`src/rtl/irq_pkg.sv`:
```
// Shared constants, state encoding and helpers for the 8x3 interrupt-request encoder.
package irq_pkg;

    localparam int N_REQ = 8;
    localparam int IDX_W = 3;

    typedef enum logic {
        ST_IDLE    = 1'b0,
        ST_PRESENT = 1'b1
    } state_t;

    // All-ones so that request lines already high when reset releases raise no event.
    localparam logic [N_REQ-1:0] REQ_Q_RST = 8'hFF;

    function automatic logic [N_REQ-1:0] idx_onehot(input logic [IDX_W-1:0] idx);
        logic [N_REQ-1:0] mask;
        mask      = '0;
        mask[idx] = 1'b1;
        return mask;
    endfunction

endpackage

```
`src/rtl/prio_enc_8x3.sv`:
```
// Combinational 8-to-3 priority encoder; the lowest set bit wins.
module prio_enc_8x3
    import irq_pkg::*;
(
    input  logic [N_REQ-1:0] pending,
    output logic [IDX_W-1:0] idx,
    output logic             any
);

    // Scanning downward lets the last hit, the lowest index, take priority.
    always_comb begin
        idx = '0;
        for (int i = N_REQ - 1; i >= 0; i--) begin
            if (pending[i]) begin
                idx = IDX_W'(i);
            end
        end
    end

    assign any = |pending;

endmodule

```
`src/rtl/irq_encoder_8x3.sv`:
```
// Edge-detecting interrupt request collector that presents the highest-priority
// pending request as a 3-bit index over a valid/ack handshake.
module irq_encoder_8x3
    import irq_pkg::*;
(
    input  logic             clk,
    input  logic             rst,
    input  logic             EN,
    input  logic [N_REQ-1:0] REQ,
    input  logic             IRQ_ACK,
    output logic             IRQ_VALID,
    output logic [IDX_W-1:0] IRQ_IDX,
    output logic [N_REQ-1:0] PENDING,
    output logic             OVF
);

    logic [N_REQ-1:0] req_q;
    logic [N_REQ-1:0] pending;
    logic [N_REQ-1:0] req_edge;
    logic [N_REQ-1:0] clr;
    logic [IDX_W-1:0] enc_idx;
    logic             enc_any;
    state_t           state;

    prio_enc_8x3 u_prio_enc (
        .pending (pending),
        .idx     (enc_idx),
        .any     (enc_any)
    );

    // Only an acknowledged presentation clears its own bit.
    always_comb begin
        req_edge = REQ & ~req_q;
        clr      = '0;
        if (state == ST_PRESENT && IRQ_ACK) begin
            clr = idx_onehot(IRQ_IDX);
        end
    end

    // Set wins over clear, so an event landing on the bit being acknowledged survives.
    always_ff @(posedge clk) begin
        if (rst) begin
            req_q   <= REQ_Q_RST;
            pending <= '0;
            OVF     <= 1'b0;
        end else begin
            req_q   <= REQ;
            pending <= (pending & ~clr) | req_edge;
            OVF     <= |(req_edge & pending & ~clr);
        end
    end

    // A presentation is held until acknowledged: no retraction, no pre-emption.
    always_ff @(posedge clk) begin
        if (rst) begin
            state     <= ST_IDLE;
            IRQ_VALID <= 1'b0;
            IRQ_IDX   <= '0;
        end else begin
            case (state)
                ST_IDLE: begin
                    if (EN && enc_any) begin
                        IRQ_IDX   <= enc_idx;
                        IRQ_VALID <= 1'b1;
                        state     <= ST_PRESENT;
                    end
                end
                ST_PRESENT: begin
                    if (IRQ_ACK) begin
                        IRQ_VALID <= 1'b0;
                        state     <= ST_IDLE;
                    end
                end
                default: begin
                    IRQ_VALID <= 1'b0;
                    state     <= ST_IDLE;
                end
            endcase
        end
    end

    assign PENDING = pending;

endmodule
```
`config.mk`:
```
export PLATFORM = ihp-sg13g2
export DESIGN_NAME = irq_encoder_8x3
export DESIGN_NICKNAME = d
export VERILOG_FILES = /design/src/rtl/irq_pkg.sv /design/src/rtl/prio_enc_8x3.sv /design/src/rtl/irq_encoder_8x3.sv
export SDC_FILE = /design/constraint.sdc
export NUM_CORES = 1
export LEC_CHECK = 0
export BUFFER_PORTS_ARGS = -buffer_cell sg13g2_buf_2
export CAP_MARGIN = 0
export CORE_AREA = 18 18 81 84
export DETAILED_ROUTE_END_ITERATION = 8
export DIE_AREA = 0 0 99 102
export GPL_TIMING_DRIVEN = 0
export PLACE_DENSITY = 0.73
export SLEW_MARGIN = 10
export SYNTH_ARGS = -nofsm -noshare
export SYNTH_HDL_FRONTEND = slang
export SYNTH_HIERARCHICAL = 1
export SYNTH_SLANG_ARGS = --single-unit
```
`constraint.sdc`:
```
create_clock -name clk -period 1.48 [get_ports clk]
set_clock_uncertainty 0.2 [all_clocks]
set_input_delay 0 -clock clk [delete_from_list [all_inputs] [get_ports clk]]
set_output_delay 0 -clock clk [all_outputs]
set_load 0.005 [all_outputs]
```
* Word level (Yosys, flattened, before mapping)
Cells that the tools add are included.
** Word-level totals
- Register bits after elaboration :: 22
- Bits of input ports :: 12
- Output and inout bits :: 13
- Logic and storage cells :: 42
** Cells by class
- Magnitude comparators :: 2
- Equal/unequal tests :: 2
- Mux-type cells :: 17
- Bitwise logic cells :: 8
- Reductions and logical operators :: 7
** Operators by type and width (count)
- $and 8x8->8 :: 4
- $mux 3 :: 8
- $not 8->8 :: 2
- $reduce_or 8->1 :: 2
- $mux 8 :: 1
- $or 8x8->8 :: 1
- $mux 1 :: 5
- $lt 3x4->1 const B :: 1
- $ne 2x2->1 const B :: 2
- $pmux 1 s2 :: 2
- $reduce_and 2->1 :: 2
- $demux 1 s3 :: 1
- $ge 3x1->1 const B :: 1
- $logic_and 1x1->1 :: 3
- $not 1->1 :: 1

* Logic depth before layout (Yosys ltp)
Gate-level depths: netlist of the first run.
- Depth after elaboration :: 8
- Mapped depth :: 7
- Mapped depth without buffers :: 6

* By module
The synthesis of the first run kept the hierarchy.
** Modules (own cells, without submodules)
- irq_encoder_8x3 :: times used 1, cells each 95, area an instance 1763.3 um^2, sequential area each 1077.8 um^2
- prio_enc_8x3 :: times used 1, cells each 16, area an instance 154.2 um^2, sequential area each 0.0 um^2

* Worst setup path after synthesis of the first run
OpenSTA, ideal clock, no wires.
- Path kind :: register to register
- From :: reg pending[7] (netlist: PENDING[7])
- To :: reg IRQ_IDX[0]
- Library setup time :: 0.122 ns
- Data arrival time :: 0.828 ns
- Required time :: 1.158 ns
- Setup slack :: 0.330 ns
- Stages on the path, launching flop included :: 7
- Path buffers :: 1
- Period minus slack after synthesis :: 1.150 ns
- Cells stage by stage :: dfrbpq_1 -> nor4_2 -> nand2_1 -> nand3b_1 -> buf_1 -> mux2_1 -> nor2b_1
** Between the ends
- Elaborated cells on any way between the ends :: 11
- Those cells by class :: mux (8); reduce/logical (3)
** RTL lines
- start, declared :: line irq_encoder_8x3.sv:18 : logic [N_REQ-1:0] pending;
- start signal, assigned :: line irq_encoder_8x3.sv:48 : pending <= (pending & ~clr) | req_edge;
- $reduce_or 8->1 :: line prio_enc_8x3.sv:20 : assign any = |pending;
- via enc_any :: line irq_encoder_8x3.sv:22 : logic enc_any;
- $logic_and 1x1->1 :: line irq_encoder_8x3.sv:62 : if (EN && enc_any) begin
- $reduce_and 2->1 (no source line)
- end signal, assigned :: line irq_encoder_8x3.sv:63 : IRQ_IDX <= enc_idx;
- end, declared :: line irq_encoder_8x3.sv:12 : output logic [IDX_W-1:0] IRQ_IDX,
The timed path passes the listed nets, and every way through them passes these cells.
A chain may end at the register's enable or synchronous reset.

* Final worst setup path of the first run
- From :: reg pending[2] (netlist: PENDING[2])
- To :: reg IRQ_IDX[1]
Same word-level chain as after synthesis.

==> results of run 1 <==
worst min-delay path: stages (launching register included):
cell	delay [ps]
dfrbpq_1	190
nand2_1	30
a21oi_1	60
metrics by stage:
step	instances	setup slack, ps	power (mW)
6_report	178	193	1.18
5_1_grt	178	53.7	1.23
4_1_cts	178	197	1.18
3_5_place_dp	158	221	0.970
3_3_place_gp	156	241	0.965
2_1_floorplan	132	330	0.922
cell type report:
| class | instances | share of cell area (%) |
|---|---|---|
| buffer | 3 | 0.847 |
| clock buffer | 5 | 1.76 |
| clock inverter | 2 | 0.423 |
| inverter | 10 | 2.12 |
| multi-input combinational | 75 | 29.4 |
| sequential | 22 | 41.9 |
| tie | 22 | 6.21 |
| timing repair buffer | 39 | 17.3 |
sequential cells by signal (all words and copies together) (netlist names):
| register | cells |
|---|---|
| PENDING | 8 |
| req_q | 8 |
| IRQ_IDX | 3 |
| IRQ_VALID | 1 |
| OVF | 1 |
| state | 1 |
Yosys cell counts:
cell type | instances | area share [%]
a21oi_1 | 4 | 1.9
a22oi_1 | 8 | 4.5
and3_2 | 1 | 0.66
and4_1 | 2 | 1.5
buf_1 | 3 | 1.1
dfrbpq_1 | 22 | 56
inv_1 | 10 | 2.8
mux2_1 | 3 | 2.8
nand2_1 | 8 | 3.0
nand2b_1 | 1 | 0.47
nand3_1 | 1 | 0.47
nand3b_1 | 1 | 0.66
nand4_1 | 11 | 6.2
nor2_1 | 10 | 3.8
nor2_2 | 1 | 0.57
nor2b_1 | 6 | 2.8
nor2b_2 | 3 | 2.0
nor3_1 | 1 | 0.47
nor4_2 | 1 | 1.1
o21ai_1 | 3 | 1.4
or2_1 | 9 | 4.3
or3_1 | 1 | 0.66
tiehi | 1 | 0.38
logic make-up after synthesis:
| kind of cell | synth area share [%] |
|---|---|
| compound gates | 7.84 |
| buf+inv | 3.97 |
| flops | 56.2 |
| mux | 2.84 |
| other cells | 0.378 |
| simple gates | 28.8 |
power groups by stage:
stage / Clock, mW / Combinational [mW] / Sequential, mW
after CTS: 0.203 / 0.134 / 0.843
after global placement: 0 / 0.109 / 0.856
final: 0.201 / 0.135 / 0.843
after floorplan: 0 / 0.0700 / 0.852
after detailed placement: 0 / 0.113 / 0.857
after global routing: 0.231 / 0.152 / 0.844
how the worst min path moves through the flow:
stage,from,endpoint,depth (start not counted)
final,IRQ_VALID$_SDFFE_PP0P_,IRQ_VALID$_SDFFE_PP0P_,2
after global routing,REQ[4],req_q[4]$_SDFF_PP1_,3
after CTS,IRQ_VALID$_SDFFE_PP0P_,IRQ_VALID$_SDFFE_PP0P_,2
after detailed placement,REQ[7],req_q[7]$_SDFF_PP1_,2
after global placement,rst,req_q[6]$_SDFF_PP1_,2
after floorplan,rst,req_q[0]$_SDFF_PP1_,1
routing by layer:
layer | vias up | track usage (%) | share of wire, %
Metal1 | 512 | - | -
Metal2 | 433 | 14.2 | 55
Metal3 | 10 | 8.32 | 43
Metal4 | 0 | 0.141 | 1.6
Metal5 | - | 0 | 0
==> results_dict.tcl, run 1 <==
set metrics [dict create \
    outcome "complete, no violations" \
    insertion_delay_ps 210 \
    synthCells 111 \
    top_level_ports 25 \
    setup_viol 0 \
    r2r_end "IRQ_IDX[1]$_SDFFE_PP0P_" \
    seq_power_share_pct 71.5 \
    worstMarginPinSlew_ps 192 \
    seq_area_mm2 0.00108 \
    drtIter0Drc 54 \
    dp_hpwl_um 2840 \
    clk_pin_slew_worst_paths_ps 60 \
    peakVddDrop_v 0.00366 \
    path_depth 7 \
    switching_power_uw 208 \
    critPathBufInv 1 \
    port_buffers 24 \
    ys_types 23 \
    crit_start "PENDING[2]$_SDFF_PP0_" \
    clockRootBuffer "buf_2" \
    die_h_um 102 \
    p_leak_nw 101 \
    ys_seq_area_share_pct 56.2 \
    fin_crit_sh_pct 86.9 \
    worstPathRequired_ps 1370 \
    fp.dieW_um 99 \
    place_area_mm2 0.00230 \
    multiInputGateArea_um2 757 \
    ys_ff_latch 22 \
    start_util_pct 47.8 \
    hold_ws_ps 113 \
    postRouteAntennaNets 0 \
    dr_total_vias 955 \
    core-area_mm2 0.00401 \
    maxCapViolCount 0 \
    vias_per_cell 5.37 \
    antenna_found_initial 0 \
    drcViolationCount 0 \
    dieArea_mm2 0.0101 \
    hold_class "flop to flop" \
    critPathMaxFanout 6 \
    start_kind "flop" \
    drive_gt1_share_pct 19.7 \
    layout_min_cycle_time_ps 1290 \
    grt_setup_unrepaired "no" \
    hold_violations 0 \
    worst_path_max_delay_cell "dfrbpq_1" \
    cts_buffer_depth 2 \
    finalNetCount 190 \
    avgSynthCellArea_um2 17.3 \
    grt_util_all_layers_pct 5.52 \
    max_freq_ghz 0.777 \
    cts_setup_buffers 0 \
    tapCellCount 0 \
    crit_end "IRQ_IDX[1]$_SDFFE_PP0P_" \
    routedWlPerCell_um 20.6 \
    cts.sinks 22 \
    path_class "flop to flop" \
    cp_top_family "simple AND/OR/NAND/NOR gates" \
    tritoncts "done" \
    area_delta_synth_final_pct 34.1 \
    path_cells "nor2_2, nor2b_2, nand2_1, nand3b_1, buf_1, mux2_1, nor2b_1" \
    cts_max_level 2 \
    endpoint_kind "flop" \
    maxSlewViolCount 0 \
    layout_commonest_cell "buf_2" \
    intPower_uw 971 \
    gp_congestion 0.490 \
    final_cell_mix "buf_2 (29), dfrbpq_1 (22), tiehi (22)" \
    cts_buffers 5 \
    grt_pass1_vias 1040 \
    dr.pass1.iters 4 \
    sw_frac_of_total_pct 17.7 \
    ctsResizeCount 0 \
    metal2_length_um 2030 \
    maxSlewHeadroom_pct 92.3 \
    yosysWarnings 4 \
    grt_max_degree 9 \
    reg2reg_slack_ps 190 \
    powerDensity_mw_per_mm2 459 \
    cp_slowest_stage_delay_ps 240 \
    tns_ps 0 \
    drv_fanout 0 \
    syn_area_mm2 0.00192 \
    arrival_ps 1180 \
    gr-total-overflow 0 \
    finalWirelength_um 3670 \
    final_area_mm2 0.00257 \
    nFillCells 221 \
    utilization_pct 64.1 \
    pwr-share-clk_pct 17.1 \
    route.metal3.wl_um 1580 \
    wl_metal4_um 59 \
    num_rows 17 \
    num_antenna_cells 0 \
    reg2reg_from "PENDING[2]$_SDFF_PP0_" \
    r2r_cells 7 \
    grt_pass1_wl_um 5990 \
    ctsHoldBuffers 13 \
    comb_power_share_pct 11.4 \
]
Power figures use the tool's default switching activity.
==> run 2, diff against run 1 <==
--- a/config.mk
+++ b/config.mk
@@ -7,11 +7,13 @@
 export LEC_CHECK = 0
 export BUFFER_PORTS_ARGS = -buffer_cell sg13g2_buf_2
 export CAP_MARGIN = 0
-export CORE_AREA = 18 18 81 84
+export CELL_PAD_IN_SITES_DETAIL_PLACEMENT = 2
+export CELL_PAD_IN_SITES_GLOBAL_PLACEMENT = 2
+export CORE_MARGIN = 18
+export CORE_UTILIZATION = 35
 export DETAILED_ROUTE_END_ITERATION = 8
-export DIE_AREA = 0 0 99 102
 export GPL_TIMING_DRIVEN = 0
-export PLACE_DENSITY = 0.73
+export PLACE_DENSITY = 0.78
 export SLEW_MARGIN = 10
 export SYNTH_ARGS = -nofsm -noshare
 export SYNTH_HDL_FRONTEND = slang
==> results_dict.tcl, run 2 (synthesized netlist as in run 1, its figures left out) <==
set metrics [dict create \
    outcome "complete, no violations" \
    maxSlewViolCount 0 \
    peakVddDrop_v 0.00648 \
    power.total_mw 1.25 \
    final_area_mm2 0.00258 \
    place_ws_ps 185 \
    postRouteAntennaNets 0 \
    endpoint_kind "flop" \
    cts_buffer_depth 2 \
    drcViolationCount 0 \
    core-area_mm2 0.00527 \
    cts_buffers 5 \
    tns_ps 0 \
    grt_setup_unrepaired "no" \
    placed_cells 158 \
    gr-total-overflow 0 \
    final_cell_mix "buf_2 (24), dfrbpq_1 (22), tiehi (22)" \
    dp_hpwl_um 3420 \
    maxCapViolCount 0 \
    grt_pass1_vias 999 \
    area_delta_synth_final_pct 34.6 \
    dr.pass1.iters 4 \
    num_rows 19 \
    hold_class "flop to flop" \
    instances_no_fill 177 \
    drv_fanout 0 \
    cts.sinks 22 \
    path_class "flop to flop" \
    finalWirelength_um 4320 \
    vias_per_cell 5.26 \
    setup_viol 0 \
    finalWorstSetupSlack_ps 189 \
    fin_crit_sh_pct 87.2 \
    grt_max_degree 9 \
    gp_congestion 0.466 \
    dr_total_vias 931 \
    max_freq_ghz 0.775 \
    arrival_ps 1160 \
    clk_pin_slew_worst_paths_ps 50 \
    maxSlewHeadroom_pct 92.7 \
    p_leak_nw 176 \
    grt_pass1_wl_um 6810 \
    tritoncts "done" \
    dieArea_mm2 0.0121 \
    insertion_delay_ps 190 \
    fp.dieW_um 110 \
    place_area_mm2 0.00230 \
    route.metal3.wl_um 1640 \
    hold_violations 0 \
    powerDensity_mw_per_mm2 483 \
    tapCellCount 0 \
    port_buffers 24 \
    worstPathRequired_ps 1350 \
    cts_max_level 2 \
    cts_setup_buffers 0 \
    finalNetCount 189 \
    reg2reg_slack_ps 190 \
    worstMarginPinSlew_ps 182 \
    top_level_ports 25 \
    start_kind "flop" \
    wl_metal4_um 82 \
    start_util_pct 36.4 \
    metal2_length_um 2600 \
    routedWlPerCell_um 24.4 \
    clockRootBuffer "buf_4" \
    antenna_found_initial 0 \
    layout_min_cycle_time_ps 1290 \
    drive_gt1_share_pct 19.8 \
    grt_util_all_layers_pct 5.21 \
    critPathMaxFanout 6 \
    layout_commonest_cell "buf_2" \
    die_h_um 110 \
    num_antenna_cells 0 \
    drtIter0Drc 67 \
]
[run 2: layout make-up]
| cell class | count | area, µm² |
|---|---|---|
| sequential | 22 | 1080 |
| timing repair buffer | 38 | 428 |
| multi-input combinational | 75 | 757 |
| inverter | 10 | 54.4 |
| buffer | 3 | 21.8 |
| tie | 22 | 160 |
| clock inverter | 2 | 10.9 |
| clock buffer | 5 | 72.6 |
| fill | 350 | 2690 |
[run 2: final timing paths]
path / startpoint / endpoint / cells past startpoint
max reg2reg: PENDING[6]$_SDFF_PP0_ / IRQ_IDX[1]$_SDFFE_PP0P_ / 6
min: IRQ_VALID$_SDFFE_PP0P_ / IRQ_VALID$_SDFFE_PP0P_ / 2
min reg2reg: IRQ_VALID$_SDFFE_PP0P_ / IRQ_VALID$_SDFFE_PP0P_ / 2
max: PENDING[6]$_SDFF_PP0_ / IRQ_IDX[1]$_SDFFE_PP0P_ / 6
[run 2: timing repair]
action	CTS	global route
endpoints found under the hold margin	20	0
hold buffers	12	0
gates resized for setup	0	0
[run 2: worst max-delay path, stage by stage, from the launching register on]
cell and delay (ps):
dfrbpq_1 250, nor4_2 180, nand2_1 80, nand3b_1 50, buf_1 140, mux2_1 190
nor2b_1 70
[run 2: metal layers]
layer	track usage, %	vias to the layer above	part of all wire, %
Metal1	-	514	-
Metal2	14.5	401	60
Metal3	7.22	16	38
Metal4	0.120	0	1.9
Metal5	0	-	0
[run 2: power breakdown]
group          internal (mW)  switching (mW)  total [mW]
combinational         0.0763          0.0591       0.135
clock                  0.129           0.135       0.263
sequential             0.826          0.0223       0.849
total                   1.03           0.216        1.25
[run 2: metrics by stage]
step                utilization (%)  hold slack [ps]
floorplan                         -            -94.8
global placement               43.4            -14.1
detailed placement             43.7            -6.29
CTS                            49.0              113
global route                   49.0              131
finish                         49.0              106
==> run 3, diff against run 2 <==
--- a/config.mk
+++ b/config.mk
@@ -14,6 +14,7 @@
 export DETAILED_ROUTE_END_ITERATION = 8
 export GPL_TIMING_DRIVEN = 0
 export PLACE_DENSITY = 0.78
+export REMOVE_ABC_BUFFERS = 1
 export SLEW_MARGIN = 10
 export SYNTH_ARGS = -nofsm -noshare
 export SYNTH_HDL_FRONTEND = slang
==> results_dict.tcl, run 3 (synthesized netlist as in run 1, its figures left out) <==
set metrics [dict create \
    postRouteAntennaNets 0 \
    routedWlPerCell_um 24.9 \
    dr.pass1.iters 4 \
    dp_hpwl_um 3310 \
    hold_depth 2 \
    critPathMaxFanout 5 \
    tns_ps 0 \
    setup_viol 0 \
    maxSlewHeadroom_pct 88.9 \
    grt_pass1_wl_um 7040 \
    worstHoldStart "IRQ_VALID$_SDFFE_PP0P_" \
    outcome "complete, no violations" \
    maxCapViolCount 0 \
    worstPathRequired_ps 1350 \
    hold_class "flop to flop" \
    dr_total_vias 904 \
    worstMarginPinSlew_ps 279 \
    layout_commonest_cell "buf_2" \
    clk_pin_slew_worst_paths_ps 50 \
    p_leak_nw 178 \
    area_delta_synth_final_pct 33.4 \
    cts_buffer_depth 2 \
    maxSlewViolCount 0 \
    hold_violations 0 \
    min_to "IRQ_VALID$_SDFFE_PP0P_" \
    core-area_mm2 0.00527 \
    final_cell_mix "buf_2 (24), dfrbpq_1 (22), tiehi (22)" \
    arrival_ps 1190 \
    start_util_pct 36.4 \
    num_antenna_cells 0 \
    vias_per_cell 5.17 \
    grt_pass1_vias 1054 \
    cts_buffers 5 \
    switching_power_uw 220 \
    finalWirelength_um 4360 \
    num_rows 19 \
    drive_gt1_share_pct 20.0 \
    grt_max_degree 9 \
    die_h_um 110 \
    max_freq_ghz 0.760 \
    drv_fanout 0 \
    sw_frac_of_total_pct 17.6 \
    gr-total-overflow 0 \
    grt_setup_unrepaired "no" \
    tritoncts "done" \
    seq_power_share_pct 67.9 \
    nFillCells 343 \
    reg2reg_slack_ps 160 \
    cts_max_level 2 \
    drtIter0Drc 56 \
    dieArea_mm2 0.0121 \
    fin_crit_sh_pct 88.9 \
    antenna_found_initial 0 \
    tapCellCount 0 \
    port_buffers 24 \
    top_level_ports 25 \
    drcViolationCount 0 \
    insertion_delay_ps 200 \
    start_kind "flop" \
    comb_power_share_pct 10.7 \
    r2r_end "IRQ_IDX[2]$_SDFFE_PP0P_" \
    gp_congestion 0.487 \
    powerDensity_mw_per_mm2 488 \
    path_class "flop to flop" \
    ctsResizeCount 0 \
    peakVddDrop_v 0.00348 \
    pwr-share-clk_pct 21.3 \
    intPower_mw 1.03 \
    finalNetCount 187 \
    endpoint_kind "flop" \
    r2r_cells 6 \
    layout_min_cycle_time_ps 1320 \
    power.total_mw 1.25 \
    cts.sinks 22 \
    reg2reg_from "PENDING[3]$_SDFF_PP0_" \
    fp.dieW_um 110 \
    clockRootBuffer "buf_4" \
    grt_util_all_layers_pct 5.44 \
]
==> run 3: cell type report <==
type / count / area, µm² / share of cell area, %
clock buffers: 5 / 72.6 / 2.84
clock inverters: 2 / 10.9 / 0.426
inverters: 10 / 54.4 / 2.13
multi-input cells: 75 / 757 / 29.6
flip-flops and latches: 22 / 1080 / 42.1
tie cells: 22 / 160 / 6.24
repair buffers: 39 / 426 / 16.7
==> run 3: timing repair <==
action / CTS / global route
hold buffers: 11 / 0
setup buffers: 0 / 0
endpoints found under the hold margin: 21 / 0
==> run 3: worst max path at each step <==
stage                              endpoint  slack (ps)                     from
global placement             OVF$_SDFF_PP0_         210  IRQ_IDX[2]$_SDFFE_PP0P_
CTS                 IRQ_IDX[2]$_SDFFE_PP0P_         160    PENDING[2]$_SDFF_PP0_
floorplan           IRQ_IDX[2]$_SDFFE_PP0P_         340    PENDING[2]$_SDFF_PP0_
detailed placement           OVF$_SDFF_PP0_         190  IRQ_IDX[2]$_SDFFE_PP0P_
finish              IRQ_IDX[2]$_SDFFE_PP0P_         160    PENDING[3]$_SDFF_PP0_
global route                 OVF$_SDFF_PP0_          80  IRQ_IDX[2]$_SDFFE_PP0P_
==> run 3: critical path: stages, from the launching register on <==
cell and delay (ps):
dfrbpq_1 240, nor2_2 70, nor2b_2 90, nand2_1 50
nand3b_1 260, mux2_1 200, nor2b_1 90
==> run 3: metal layers <==
metal | track usage [%] | wire (µm)
Metal5 | 0 | 0
Metal4 | 0 | 18
Metal3 | 7.78 | 1720
Metal2 | 15.0 | 2620
==> run 3: power groups by stage <==
stage / clock [mW] / sequential (mW) / combinational, mW
3_5_place_dp: 0 / 0.859 / 0.114
3_3_place_gp: 0 / 0.857 / 0.108
6_report: 0.266 / 0.849 / 0.134
5_1_grt: 0.297 / 0.852 / 0.151
4_1_cts: 0.274 / 0.849 / 0.133
2_1_floorplan: 0 / 0.852 / 0.0653
==> run 3: through the flow <==
stage	util (%)	std cells	hold WS, ps	instance area (µm²)	setup slack (ps)
global route	48.5	175	151	2560	83.9
finish	48.5	175	125	2560	165
CTS	48.5	175	131	2560	162
floorplan	-	129	-147	2050	339
detailed placement	43.5	157	-9.11	2300	190
global placement	43.0	153	-13.1	2270	206
